## src/rtl/pb_pkg.sv

```systemverilog
// Shared constants and helpers for the push-button input conditioner.
// Provides default channel count, synchroniser depth, tick divider and
// qualification length, plus the counter-width helper used by all blocks.
package pb_pkg;

  localparam int unsigned PB_WIDTH        = 8;
  localparam int unsigned PB_SYNC_STAGES  = 2;
  localparam int unsigned PB_TICK_DIV     = 1000;
  localparam int unsigned PB_STABLE_TICKS = 4;

  // Bits needed to count 0..n-1, never less than one bit.
  function automatic int unsigned pb_cnt_width(input int unsigned n);
    int unsigned w;
    w = $clog2(n);
    return (w < 1) ? 1 : w;
  endfunction

endpackage

```

## src/rtl/pb_debounce_chan.sv

```systemverilog
// One conditioner channel: pad synchroniser, tick-based debounce counter and
// the debounced level flop.
// Ports:
//   clk, rst_n  - clock, asynchronous active-low reset
//   tick_i      - shared prescaler tick
//   raw_i       - asynchronous pad input
//   level_o     - debounced level (registered)
//   rise_o      - one-cycle pulse on a debounced 0->1 flip (registered)
//   flip_c      - level will toggle at the coming edge (combinational)
//   rise_c      - level will rise at the coming edge (combinational)
module pb_debounce_chan
  import pb_pkg::*;
#(
  parameter int unsigned SYNC_STAGES  = PB_SYNC_STAGES,
  parameter int unsigned STABLE_TICKS = PB_STABLE_TICKS
) (
  input  logic clk,
  input  logic rst_n,
  input  logic tick_i,
  input  logic raw_i,
  output logic level_o,
  output logic rise_o,
  output logic flip_c,
  output logic rise_c
);

  localparam int unsigned CNT_W = pb_cnt_width(STABLE_TICKS);
  localparam logic [CNT_W-1:0] CNT_LAST = CNT_W'(STABLE_TICKS - 1);

  logic [SYNC_STAGES-1:0] sync_q, sync_d;
  logic [CNT_W-1:0]       cnt_q, cnt_d;
  logic                   stable_q, stable_d;
  logic                   rise_q, rise_d;
  logic                   sync;

  assign sync = sync_q[SYNC_STAGES-1];

  // Any agreement restarts qualification; a flip needs STABLE_TICKS
  // consecutive ticks of disagreement.
  always_comb begin
    sync_d   = {sync_q[SYNC_STAGES-2:0], raw_i};
    cnt_d    = cnt_q;
    stable_d = stable_q;
    if (sync == stable_q) begin
      cnt_d = '0;
    end else if (tick_i) begin
      if (cnt_q == CNT_LAST) begin
        stable_d = sync;
        cnt_d    = '0;
      end else begin
        cnt_d = cnt_q + CNT_W'(1);
      end
    end
    rise_d = stable_d & ~stable_q;
  end

  always_ff @(posedge clk or negedge rst_n) begin
    if (!rst_n) begin
      sync_q   <= '0;
      cnt_q    <= '0;
      stable_q <= 1'b0;
      rise_q   <= 1'b0;
    end else begin
      sync_q   <= sync_d;
      cnt_q    <= cnt_d;
      stable_q <= stable_d;
      rise_q   <= rise_d;
    end
  end

  assign level_o = stable_q;
  assign rise_o  = rise_q;
  assign flip_c  = stable_d ^ stable_q;
  assign rise_c  = rise_d;

endmodule

```

## src/rtl/pb_input_conditioner.sv

```systemverilog
// Multi-channel push-button/switch conditioner feeding the priority encoder.
// Synchronises and debounces each pad input against a shared prescaled tick
// and presents a clean level vector, per-channel rise pulses and a change
// strobe.
// Build option: define PB_LATCH_EN to make data_out sticky (set by a rise,
// cleared by clear); otherwise data_out follows the debounced level and
// clear is ignored.
// Ports:
//   clk, rst_n  - clock, asynchronous active-low reset
//   raw_in      - unsynchronised pad inputs, active high
//   clear       - sticky-latch clear (PB_LATCH_EN builds only)
//   data_out    - conditioned level vector
//   rise_pulse  - one-cycle pulse per debounced 0->1 transition
//   changed     - one-cycle strobe on any data_out change
module pb_input_conditioner
  import pb_pkg::*;
#(
  parameter int unsigned WIDTH        = PB_WIDTH,
  parameter int unsigned SYNC_STAGES  = PB_SYNC_STAGES,
  parameter int unsigned TICK_DIV     = PB_TICK_DIV,
  parameter int unsigned STABLE_TICKS = PB_STABLE_TICKS
) (
  input  logic             clk,
  input  logic             rst_n,
  input  logic [WIDTH-1:0] raw_in,
  input  logic             clear,
  output logic [WIDTH-1:0] data_out,
  output logic [WIDTH-1:0] rise_pulse,
  output logic             changed
);

  localparam int unsigned PRE_W = pb_cnt_width(TICK_DIV);
  localparam logic [PRE_W-1:0] PRE_LAST = PRE_W'(TICK_DIV - 1);

  logic [PRE_W-1:0] pre_q, pre_d;
  logic             tick;
  logic [WIDTH-1:0] level;
  logic [WIDTH-1:0] rise_vec;
  logic [WIDTH-1:0] flip;
  logic [WIDTH-1:0] rise_nxt;
  logic             changed_q, changed_d;

  // Free-running prescaler shared by all channels.
  assign tick = (pre_q == PRE_LAST);

  always_comb begin
    pre_d = tick ? '0 : pre_q + PRE_W'(1);
  end

  for (genvar i = 0; i < WIDTH; i++) begin : g_chan
    pb_debounce_chan #(
      .SYNC_STAGES (SYNC_STAGES),
      .STABLE_TICKS(STABLE_TICKS)
    ) u_chan (
      .clk    (clk),
      .rst_n  (rst_n),
      .tick_i (tick),
      .raw_i  (raw_in[i]),
      .level_o(level[i]),
      .rise_o (rise_vec[i]),
      .flip_c (flip[i]),
      .rise_c (rise_nxt[i])
    );
  end

`ifdef PB_LATCH_EN
  logic [WIDTH-1:0] latch_q, latch_d;
  logic [WIDTH-1:0] unused_level;

  assign unused_level = level ^ flip;

  // Set beats clear both at the flip edge and while the rise pulse is shown.
  always_comb begin
    latch_d   = (latch_q & ~{WIDTH{clear}}) | rise_nxt | rise_vec;
    changed_d = |(latch_d ^ latch_q);
  end

  always_ff @(posedge clk or negedge rst_n) begin
    if (!rst_n) begin
      latch_q <= '0;
    end else begin
      latch_q <= latch_d;
    end
  end

  assign data_out = latch_q;
`else
  logic unused_clear;
  logic [WIDTH-1:0] unused_rise_nxt;

  assign unused_clear    = clear;
  assign unused_rise_nxt = rise_nxt;

  always_comb begin
    changed_d = |flip;
  end

  assign data_out = level;
`endif

  always_ff @(posedge clk or negedge rst_n) begin
    if (!rst_n) begin
      pre_q     <= '0;
      changed_q <= 1'b0;
    end else begin
      pre_q     <= pre_d;
      changed_q <= changed_d;
    end
  end

  assign rise_pulse = rise_vec;
  assign changed    = changed_q;

endmodule

```

## config.mk

```make
export PLATFORM = asap7
export DESIGN_NAME = pb_input_conditioner
export DESIGN_NICKNAME = d
export VERILOG_FILES = /design/src/rtl/pb_pkg.sv /design/src/rtl/pb_debounce_chan.sv /design/src/rtl/pb_input_conditioner.sv
export SDC_FILE = /design/constraint.sdc
export NUM_CORES = 1
export LEC_CHECK = 0
export ABC_AREA = 1
export BUFFER_PORTS_ARGS = -buffer_cell BUFx2_ASAP7_75t_R
export CORE_MARGIN = 1.5
export CORE_UTILIZATION = 59
export CORNER = TC
export DETAILED_ROUTE_END_ITERATION = 10
export GPL_TIMING_DRIVEN = 0
export PLACE_DENSITY = 0.81
export REMOVE_ABC_BUFFERS = 1
export SLEW_MARGIN = 10
export SYNTH_ARGS = -nofsm -noshare
export SYNTH_HDL_FRONTEND = slang
export SYNTH_SLANG_ARGS = --single-unit
export TNS_END_PERCENT = 100
```

## constraint.sdc

```tcl
# times in ps, capacitances in fF
create_clock -name clk -period 340 [get_ports clk]
set_clock_uncertainty 10 [all_clocks]
set_input_delay 68 -clock clk [delete_from_list [all_inputs] [get_ports clk]]
set_output_delay 68 -clock clk [all_outputs]
set_load 2 [all_outputs]
```

Yosys cells after proc, flatten, opt, wreduce, memory -nomap -nowiden
Index checks and enable logic that the tools add are counted.
W data, S select, Z words.
{"block": "op_classes", "n_shift": 0, "add_sub_neg": 9, "n_mux": 49, "order_cmp": 0, "n_bitwise": 24, "eq_ne": 17, "n_reduce_logical": 9, "div_mod_pow": 0, "multipliers": 0}
{"op": "$mux W2", "n": 24}
{"op": "$mux W1", "n": 24}
{"op": "$add A2 B1 Y2 const B", "n": 8}
{"op": "$eq A2 B2 Y1 const B", "n": 8}
{"op": "$reduce_bool A2 Y1", "n": 8}
{"op": "$add A10 B1 Y10 const B", "n": 1}
{"op": "$eq A10 B10 Y1 const B", "n": 1}
{"op": "$mux W10", "n": 1}
{"op": "$and A1 B1 Y1", "n": 8}
{"op": "$eq A1 B1 Y1", "n": 8}
{"op": "$not A1 Y1", "n": 8}
{"op": "$reduce_or A8 Y1", "n": 1}
{"op": "$xor A1 B1 Y1", "n": 8}
{"block": "word_totals", "wordCells": 142, "ram_bits": 0, "register_bits": 59, "latchBits": 0, "mem_bits_ro": 0, "in_bits": 11, "memories": 0}

Longest topological paths before layout
Gate-level depths: netlist of run 1.
{"block": "depth", "depth_word": 6, "depth_mapped": 9, "depth_no_buf": 9}

Cells and area by module
Synthesis of run 1 repeated with hierarchy kept, for this count alone.
{"block": "hier_totals", "cells_unflattened": 270, "hier_area_um2": 43.886}
{"mod": "pb_debounce_chan", "instances": 8, "seq_area_each_um2": 2.274, "cells_each": 27, "area_each_um2": 4.345}
{"mod": "pb_input_conditioner", "instances": 1, "seq_area_each_um2": 4.170, "cells_each": 54, "area_each_um2": 9.127}

Least setup slack after synthesis of run 1
No wires, ideal clock.
{"block": "synth_timing", "path_kind": "reg-to-reg", "startpoint": "register pre_q[0]", "endpoint": "register pre_q[8]", "path_stages_with_launch": 9, "setup_ps": 20.0, "synth_period_minus_slack_ps": 271.7, "arrival_time_ps": 241.7, "setup_slack_ps": 68.3, "required_ps": 310.0, "path_buffers": 0, "cell_sequence": "DFFASRHQNx1 -> NOR2x2 -> NAND2x2 -> NOR2x2 -> NAND2x2 -> NOR2x1 -> NAND2x1 -> OR2x2 -> AND3x2"}
{"block": "synth_via", "elab_chain_cells": 2, "word_cells_on_any_way": 3, "classes_between": "1 x add/sub; 1 x eq/ne; 1 x mux"}
{"item": "start, declared", "line": "pb_input_conditioner.sv:35", "rtl": "logic [PRE_W-1:0] pre_q, pre_d;"}
{"item": "start signal, assigned", "line": "pb_input_conditioner.sv:106", "rtl": "pre_q <= pre_d;"}
{"item": "$add A10 B1 Y10 / $eq A10 B10 Y1 (equally long branches)", "line": "pb_input_conditioner.sv:47, pb_input_conditioner.sv:44"}
{"item": "$mux W10 (*)", "line": "pb_input_conditioner.sv:47", "rtl": "pre_d = tick ? '0 : pre_q + PRE_W'(1);"}
{"item": "via pre_d[8]", "line": "pb_input_conditioner.sv:35"}
The timed path passes the listed nets; every way through them passes the cells marked *.
A chain may end at the register's enable or synchronous reset.

Worst setup path after layout of run 1
{"block": "layout_timing", "startpoint": "register pre_q[5]", "endpoint": "register changed_q, in the netlist changed"}
{"block": "layout_via", "elab_chain_cells": 5, "word_cells_on_any_way": 26, "classes_between": "1 x eq/ne; 16 x mux; 8 x bitwise; 1 x reduce/logical"}
{"item": "$eq A10 B10 Y1 (*)", "line": "pb_input_conditioner.sv:44", "rtl": "assign tick = (pre_q == PRE_LAST);"}
{"item": "$mux W1", "line": "pb_debounce_chan.sv:46", "rtl": "end else if (tick_i) begin"}
{"item": "$mux W1", "line": "pb_debounce_chan.sv:44", "rtl": "if (sync == stable_q) begin"}
{"item": "$xor A1 B1 Y1", "line": "pb_debounce_chan.sv:73", "rtl": "assign flip_c = stable_d ^ stable_q;"}
{"item": "$reduce_or A8 Y1 (*)", "line": "pb_input_conditioner.sv:95", "rtl": "changed_d = |flip;"}
{"item": "via changed_d", "line": "pb_input_conditioner.sv:41", "rtl": "logic changed_q, changed_d;"}
{"item": "end signal, assigned", "line": "pb_input_conditioner.sv:107", "rtl": "changed_q <= changed_d;"}
{"item": "end, declared", "line": "pb_input_conditioner.sv:41"}
Marks and branches as above.

==> impl_results.md, run 1 <==
* Die height at 11.20 um
* Final setup TNS at 0 ps
* CP arrival at 331 ps
* Most used cell, CP: NOR2x1
* Via/cell ratio at 5.559
* Gr ovfl total at 0
* CP Launch Type: flop
* Max stage delay cell, worst path: DFFASRHQNx1
* Internal power at 213.7 uW
* CP Class: reg2reg
* Synthesized area at 39.63 um2
* Sw power at 87.31 uW
* CTS tree: done
* Crit-path cells: NOR2x1, NAND2x1, NOR3x2, BUFx3, NAND3x2, OAI22x1, NOR2x1, NAND2x2
* Worst Max-Slew Pin Slew at 242.7 ps
* RSZ-0062 raised after global routing: no
* VDD IR max at 2396 uV
* Reg clk slew, reported paths at 33 ps
* Filler instances at 302
* Fin util at 0.7410
* Xor/xnor cell area share of the yosys netlist at 0.04452
* Worst hold path type: in2reg
* Total of warnings raised by yosys at 1
* Initial Util at 0.6207
* Critical Path Sink Type: flop
* Gr usage total at 0.05339
* Core Region at 63.85 um2
* Worst relative slew slack at 0.2416
* Clock power share at 0.503
* Crit path time final at 299.9 ps
* Yosys cell types at 25
* Total routed wirelength at 533 um
* Num ports at 28
* Critical-path maximum fanout at 13
* Die X-Extent at 11.20 um
* Crit path largest cell delay at 80 ps
* Average size of a mapped cell at 0.1617 um2
* Mapped Cells at 245
* Logic pwr share at 0.059
* Prevailing post-synth register cell: DFFASRHQNx1
* Seq/Total Area, Yosys at 0.5644
* Worst slack, placed at -12.75 ps
* Largest family of logic cells by synthesized area: simple AND/OR/NAND/NOR gates
* Fin. Hold Viols at 0
* Final Instance Area at 47.31 um2
* Vias in the first global route at 2052
* Async set-reset flop share out of synthesis at 1.000
* Rows at 29
* Final period utilization at 0.8820
* Layout net count at 347
* Max Slew Vio Count at 0
* Largest net degree at the start of global routing at 60
* DR iter-0 viols at 53
* First-pass GRT wire length at 862 um
* Sequential Power Share at 0.438
* Final setup viols at 0
* Routability cong. at 0.5234
* Max-Cap Viols at 0
* Power density over the cells at 6362 nW/um2
* TritonCTS Buffers at 9
* Status: finished, final reports clean
* Highest clock rate at 3335 MHz
* Switching share of total power at 0.2901
* Vias at 2218
* Clk sinks at 59
* Die area at 125.3 um2
* Skew-Pair Late Insertion Delay at 61 ps
* Ant diodes at 0
* Drt drc at 0
* Clock Tree Buf Depth at 2
* Simple-gate portion of the synthesized area at 0.1946
* Cell Area, Placed at 44.25 um2
* Hold slack at 8.936 ps
* Detailed Place HPWL at 372.2 um
* Share of cells above drive strength 1 at 0.2962
* Adder-Cell Fraction of Synth Area at 0
* Layout area overhead at 19.39%
* Req. time, crit path at 371 ps
* Register bit total from synthesis at 59
* I/O Buffers at 26
* Setup ws final at 40.14 ps
* Compound-gate portion of the synthesized area at 0.09676
* WL/cell at 1.336 um
* Leakage dissipation at 31.37 nW
* H-tree Lvls at 3
* Final ANT Viol Nets at 0
* Router iterations before antenna repair at 4
* Clock Tree Root: BUFx2
## metal layers
metal	track usage	wire length, um
M6	0	0
M5	0.02533	21
M4	0.01679	45
M2	0.1025	184
M7	0	0
M3	0.1155	281
## metrics by stage
stage	std cells	power (mW)
floorplan	285	0.1462
global placement	369	0.1520
detailed placement	369	0.1523
CTS	393	0.3023
global route	399	0.3109
finish	399	0.3010
## critical path: cells and delay by family (launching register included)
kind,cells,cell delay [ps]
buf+inv,1,34
flops,1,80
simple gates,6,138
compound gates,1,17
## sequential cells by signal, indices dropped and copies added (netlist names)
name                   cells
g_chan.u_chan.sync_q      16
g_chan.u_chan.cnt_q       16
changed                    1
g_chan.u_chan.rise_o       8
pre_q                     10
g_chan.u_chan.level_o      8
## cells in the mapped netlist, types with 3 or more instances
cell type,n,area share
AND2x2,3,0.0066
AND3x1,11,0.024
AO21x1,16,0.035
BUFx2,17,0.031
DFFASRHQNx1,59,0.56
INVx1,55,0.061
NAND2x1,8,0.018
NAND2x2,3,0.011
NAND3x1,5,0.020
NAND3x2,4,0.029
NOR2x1,15,0.033
NOR2x2,3,0.011
NOR3x1,6,0.024
OA21x2,17,0.044
OAI22x1,4,0.015
XNOR2x2,6,0.024
XOR2x2,5,0.020
## cells in the final DEF, fill, tap and decap left out, types with 3 or more instances in the layout
cell / Yosys / final
NAND3x2: 4 / 5
XOR2x2: 5 / 5
TIEHIx1: 1 / 59
NAND2x1: 8 / 8
BUFx10: 0 / 3
INVx1: 55 / 54
OAI22x1: 4 / 4
NOR2x1: 15 / 15
XNOR2x2: 6 / 6
AO21x1: 16 / 16
NAND2x2: 3 / 3
NOR2x2: 3 / 3
NOR3x1: 6 / 7
DFFASRHQNx1: 59 / 59
AND3x1: 11 / 11
BUFx2: 17 / 44
BUFx3: 0 / 4
OA21x2: 17 / 17
NAND3x1: 5 / 4
AND2x2: 3 / 3
## path summary, 6_finish.rpt
path / from / to / cells after the start / slack, ps
worst max-delay path: pre_q[5] / changed / 8 / 40
worst min-delay path: raw_in[2] / g_chan[2].u_chan.sync_q[0] / 2 / 9
worst max register to register: pre_q[5] / changed / 8 / 40
worst min register to register: g_chan[7].u_chan.sync_q[0] / g_chan[7].u_chan.sync_q[1] / 1 / 30
max in group asynchronous: rst_n / g_chan[5].u_chan.level_o / 1 / 226
min in group asynchronous: rst_n / g_chan[3].u_chan.sync_q[1] / 1 / 43
## logic make-up (layout without fill, tap and decap cells)
| kind of cell | count (synthesis) | after routing |
|---|---|---|
| xor gates and xnor gates | 11 | 11 |
| buffers and inverters | 73 | 110 |
| other | 1 | 59 |
| and+or+nand+nor | 63 | 64 |
| DFF | 59 | 59 |
| AOI/OAI and AO/OA | 38 | 38 |
## area by class of cell
cell class                      count  area [um2]  share of cell area
Multi-Input combinational cell    113       13.60              0.2875
Clock buffer                       14       1.516             0.03205
Sequential cell                    59       22.37              0.4727
Inverter                           55       2.420             0.05116
Timing Repair Buffer               39       2.974             0.06287
Clock inverter                      2      0.1604            0.003390
Tap cell                           58       1.691             0.03575
Tie cell                           59       2.581             0.05455
## power groups by stage
stage	Clock (mW)	Combinational (mW)	Sequential, mW
floorplan	0	0.0104	0.136
finish	0.151	0.0179	0.132
global placement	0	0.0160	0.136
CTS	0.153	0.0178	0.132
detailed placement	0	0.0162	0.136
global route	0.160	0.0193	0.132
## timing repair
item	in CTS	in global routing
resized for setup	1	1
setup buffers	0	5
setup endpoints to repair	8	9
hold buffers	8	0
endpoints found under the hold margin	8	0
gates cloned	0	1
pin swaps	0	1
Note: power is estimated with default switching activity, not from simulation.
==> inputs of run 2 (changes only) <==
Settings changed: CORE_UTILIZATION 59 to 30, PLACE_DENSITY 0.81 to default.
==> run 2 against run 1 <==
Clock power increased by 15%; flip-flop and latch count unchanged; hold slack got worse by 2.2 ps; non-clock buffer count decreased by 2; via count decreased by 1.7%; first-iteration DRC count increased by 53%; largest cell class unchanged; sequential share of layout area decreased by 1.1 points; power increased by 8.5%; register-to-register slack got worse by 22 ps; critical path type unchanged; worst setup slack got worse by 22 ps.
==> impl_results.md, run 2 (synthesis results as in run 1) <==
* TritonCTS Buffers at 9
* I/O Buffers at 26
* Die area at 210.0 um2
* First-pass GRT wire length at 903 um
* Post-CTS Setup Inserts at 0
* VDD IR max at 2114 uV
* Clk sinks at 59
* Max-Cap Viols at 0
* Setup ws final at 18.27 ps
* Clock Tree Buf Depth at 2
* Gr usage total at 0.03359
* Router iterations before antenna repair at 2
* Layout area overhead at 22.15%
* Via/cell ratio at 5.168
* Initial Util at 0.3053
* Critical Path Sink Type: flop
* CP Class: reg2reg
* Most frequent cells in the layout: 59 x DFFASRHQNx1, 59 x TIEHIx1, 54 x INVx1
* Sw power at 84.21 uW
* H-tree Lvls at 3
* Final ANT Viol Nets at 0
* Reg clk slew, reported paths at 20 ps
* Clock Tree Root: BUFx4
* Detailed Place HPWL at 371.3 um
* Internal power at 242.2 uW
* Highest clock rate at 3108 MHz
* Req. time, crit path at 372 ps
* WL/cell at 1.299 um
* CP arrival at 353 ps
* Gr ovfl total at 0
* Final Non-Filler Cells at 422
* Final period utilization at 0.9463
* Core Region at 129.8 um2
* Status: finished, final reports clean
* CP Launch Type: flop
* Max Slew Vio Count at 0
* DR iter-0 viols at 81
* Critical-path maximum fanout at 13
* Worst relative slew slack at 0.6579
* Final setup viols at 0
* Crit path time final at 321.7 ps
* Logic pwr share at 0.063
* Hold slack at 6.703 ps
* RSZ-0062 raised after global routing: no
* Routability cong. at 0.4994
* Sequential Power Share at 0.405
* Largest net degree at the start of global routing at 60
* Total routed wirelength at 548 um
* Placed cell count at 395
* Fin. Hold Viols at 0
* Clock power share at 0.532
* Skew-Pair Late Insertion Delay at 60 ps
* Vias at 2181
* Largest regs: g_chan.u_chan.cnt_q (16), g_chan.u_chan.sync_q (16), pre_q (10)
* Drt drc at 0
* Layout net count at 345
* Vias in the first global route at 2065
* Num ports at 28
* Share of cells above drive strength 1 at 0.2870
* Die height at 14.49 um
* Worst slack, placed at -17.76 ps
* Ant diodes at 0
* Die X-Extent at 14.49 um
* Power density over the cells at 6744 nW/um2
* Switching share of total power at 0.2579
* Worst Max-Slew Pin Slew at 109.5 ps
* Leakage dissipation at 31.64 nW
* CTS tree: done
* Rows at 42
* Worst hold path type: in2async
run 2: changes by cell type in the layout (fill, tap and decap cells not counted), sizes merged:
| cell | before | now |
|---|---|---|
| INV | 57 | 55 |
| BUF | 53 | 52 |
run 2: repair_timing:
item	in CTS	in global routing
gates cloned	0	1
hold buffers	8	1
pin swaps	0	1
gates resized for setup	1	0
setup endpoints to repair	8	9
endpoints found under the hold margin	8	4
run 2: final timing paths:
kind	from	end	slack, ps	cells after the start
worst max-delay path	pre_q[6]	g_chan[5].u_chan.cnt_q[0]	18	6
worst min-delay path	rst_n	g_chan[5].u_chan.sync_q[0]	7	2
worst max register to register	pre_q[6]	g_chan[5].u_chan.cnt_q[0]	18	6
worst min register to register	g_chan[7].u_chan.sync_q[0]	g_chan[7].u_chan.sync_q[1]	34	1
max in group asynchronous	rst_n	g_chan[0].u_chan.level_o	254	3
min in group clk	raw_in[5]	g_chan[5].u_chan.sync_q[0]	14	2
run 2: worst max-delay path: stages (launching register included):
cell and delay [ps]:
DFFASRHQNx1 70, NOR2x1 27, NAND2x1 32, NOR3x2 58, INVx2 47, OA21x2 33, OA21x2 22
run 2: routing by layer:
metal	vias to the layer above	track usage	routed length (um)	part of all wire
M1	852	-	-	-
M4	28	0.01427	32	0.058
M2	1221	0.07194	229	0.42
M3	80	0.06196	264	0.48
M6	0	0	0	0
M5	0	0.01774	22	0.040
M7	-	0	0	0
run 2: metrics by stage:
stage | instance area [um2] | setup TNS (ps) | power (mW) | util
2_1_floorplan | 40.66 | 0 | 0.1462 | -
3_3_place_gp | 45.01 | -99.02 | 0.1523 | 0.3467
5_1_grt | 48.41 | 0 | 0.3386 | 0.3729
3_5_place_dp | 45.01 | -136.9 | 0.1525 | 0.3467
6_report | 48.41 | 0 | 0.3265 | 0.3729
4_1_cts | 47.53 | 0 | 0.3276 | 0.3661
run 2: area by class of cell:
type / instances / area [um2]
clock buffer: 15 / 1.925
fill: 647 / 81.41
inverter: 55 / 2.420
multi-input combinational: 113 / 13.47
sequential: 59 / 22.37
tap: 84 / 2.449
tie: 59 / 2.581
timing repair buffer: 37 / 3.193
run 2: power groups by stage:
stage / clock network (mW) / logic [mW] / registers [mW]
finish: 0.174 / 0.0205 / 0.132
global route: 0.184 / 0.0221 / 0.132
CTS: 0.177 / 0.0180 / 0.132
detailed placement: 0 / 0.0165 / 0.136
global placement: 0 / 0.0164 / 0.136
floorplan: 0 / 0.0104 / 0.136
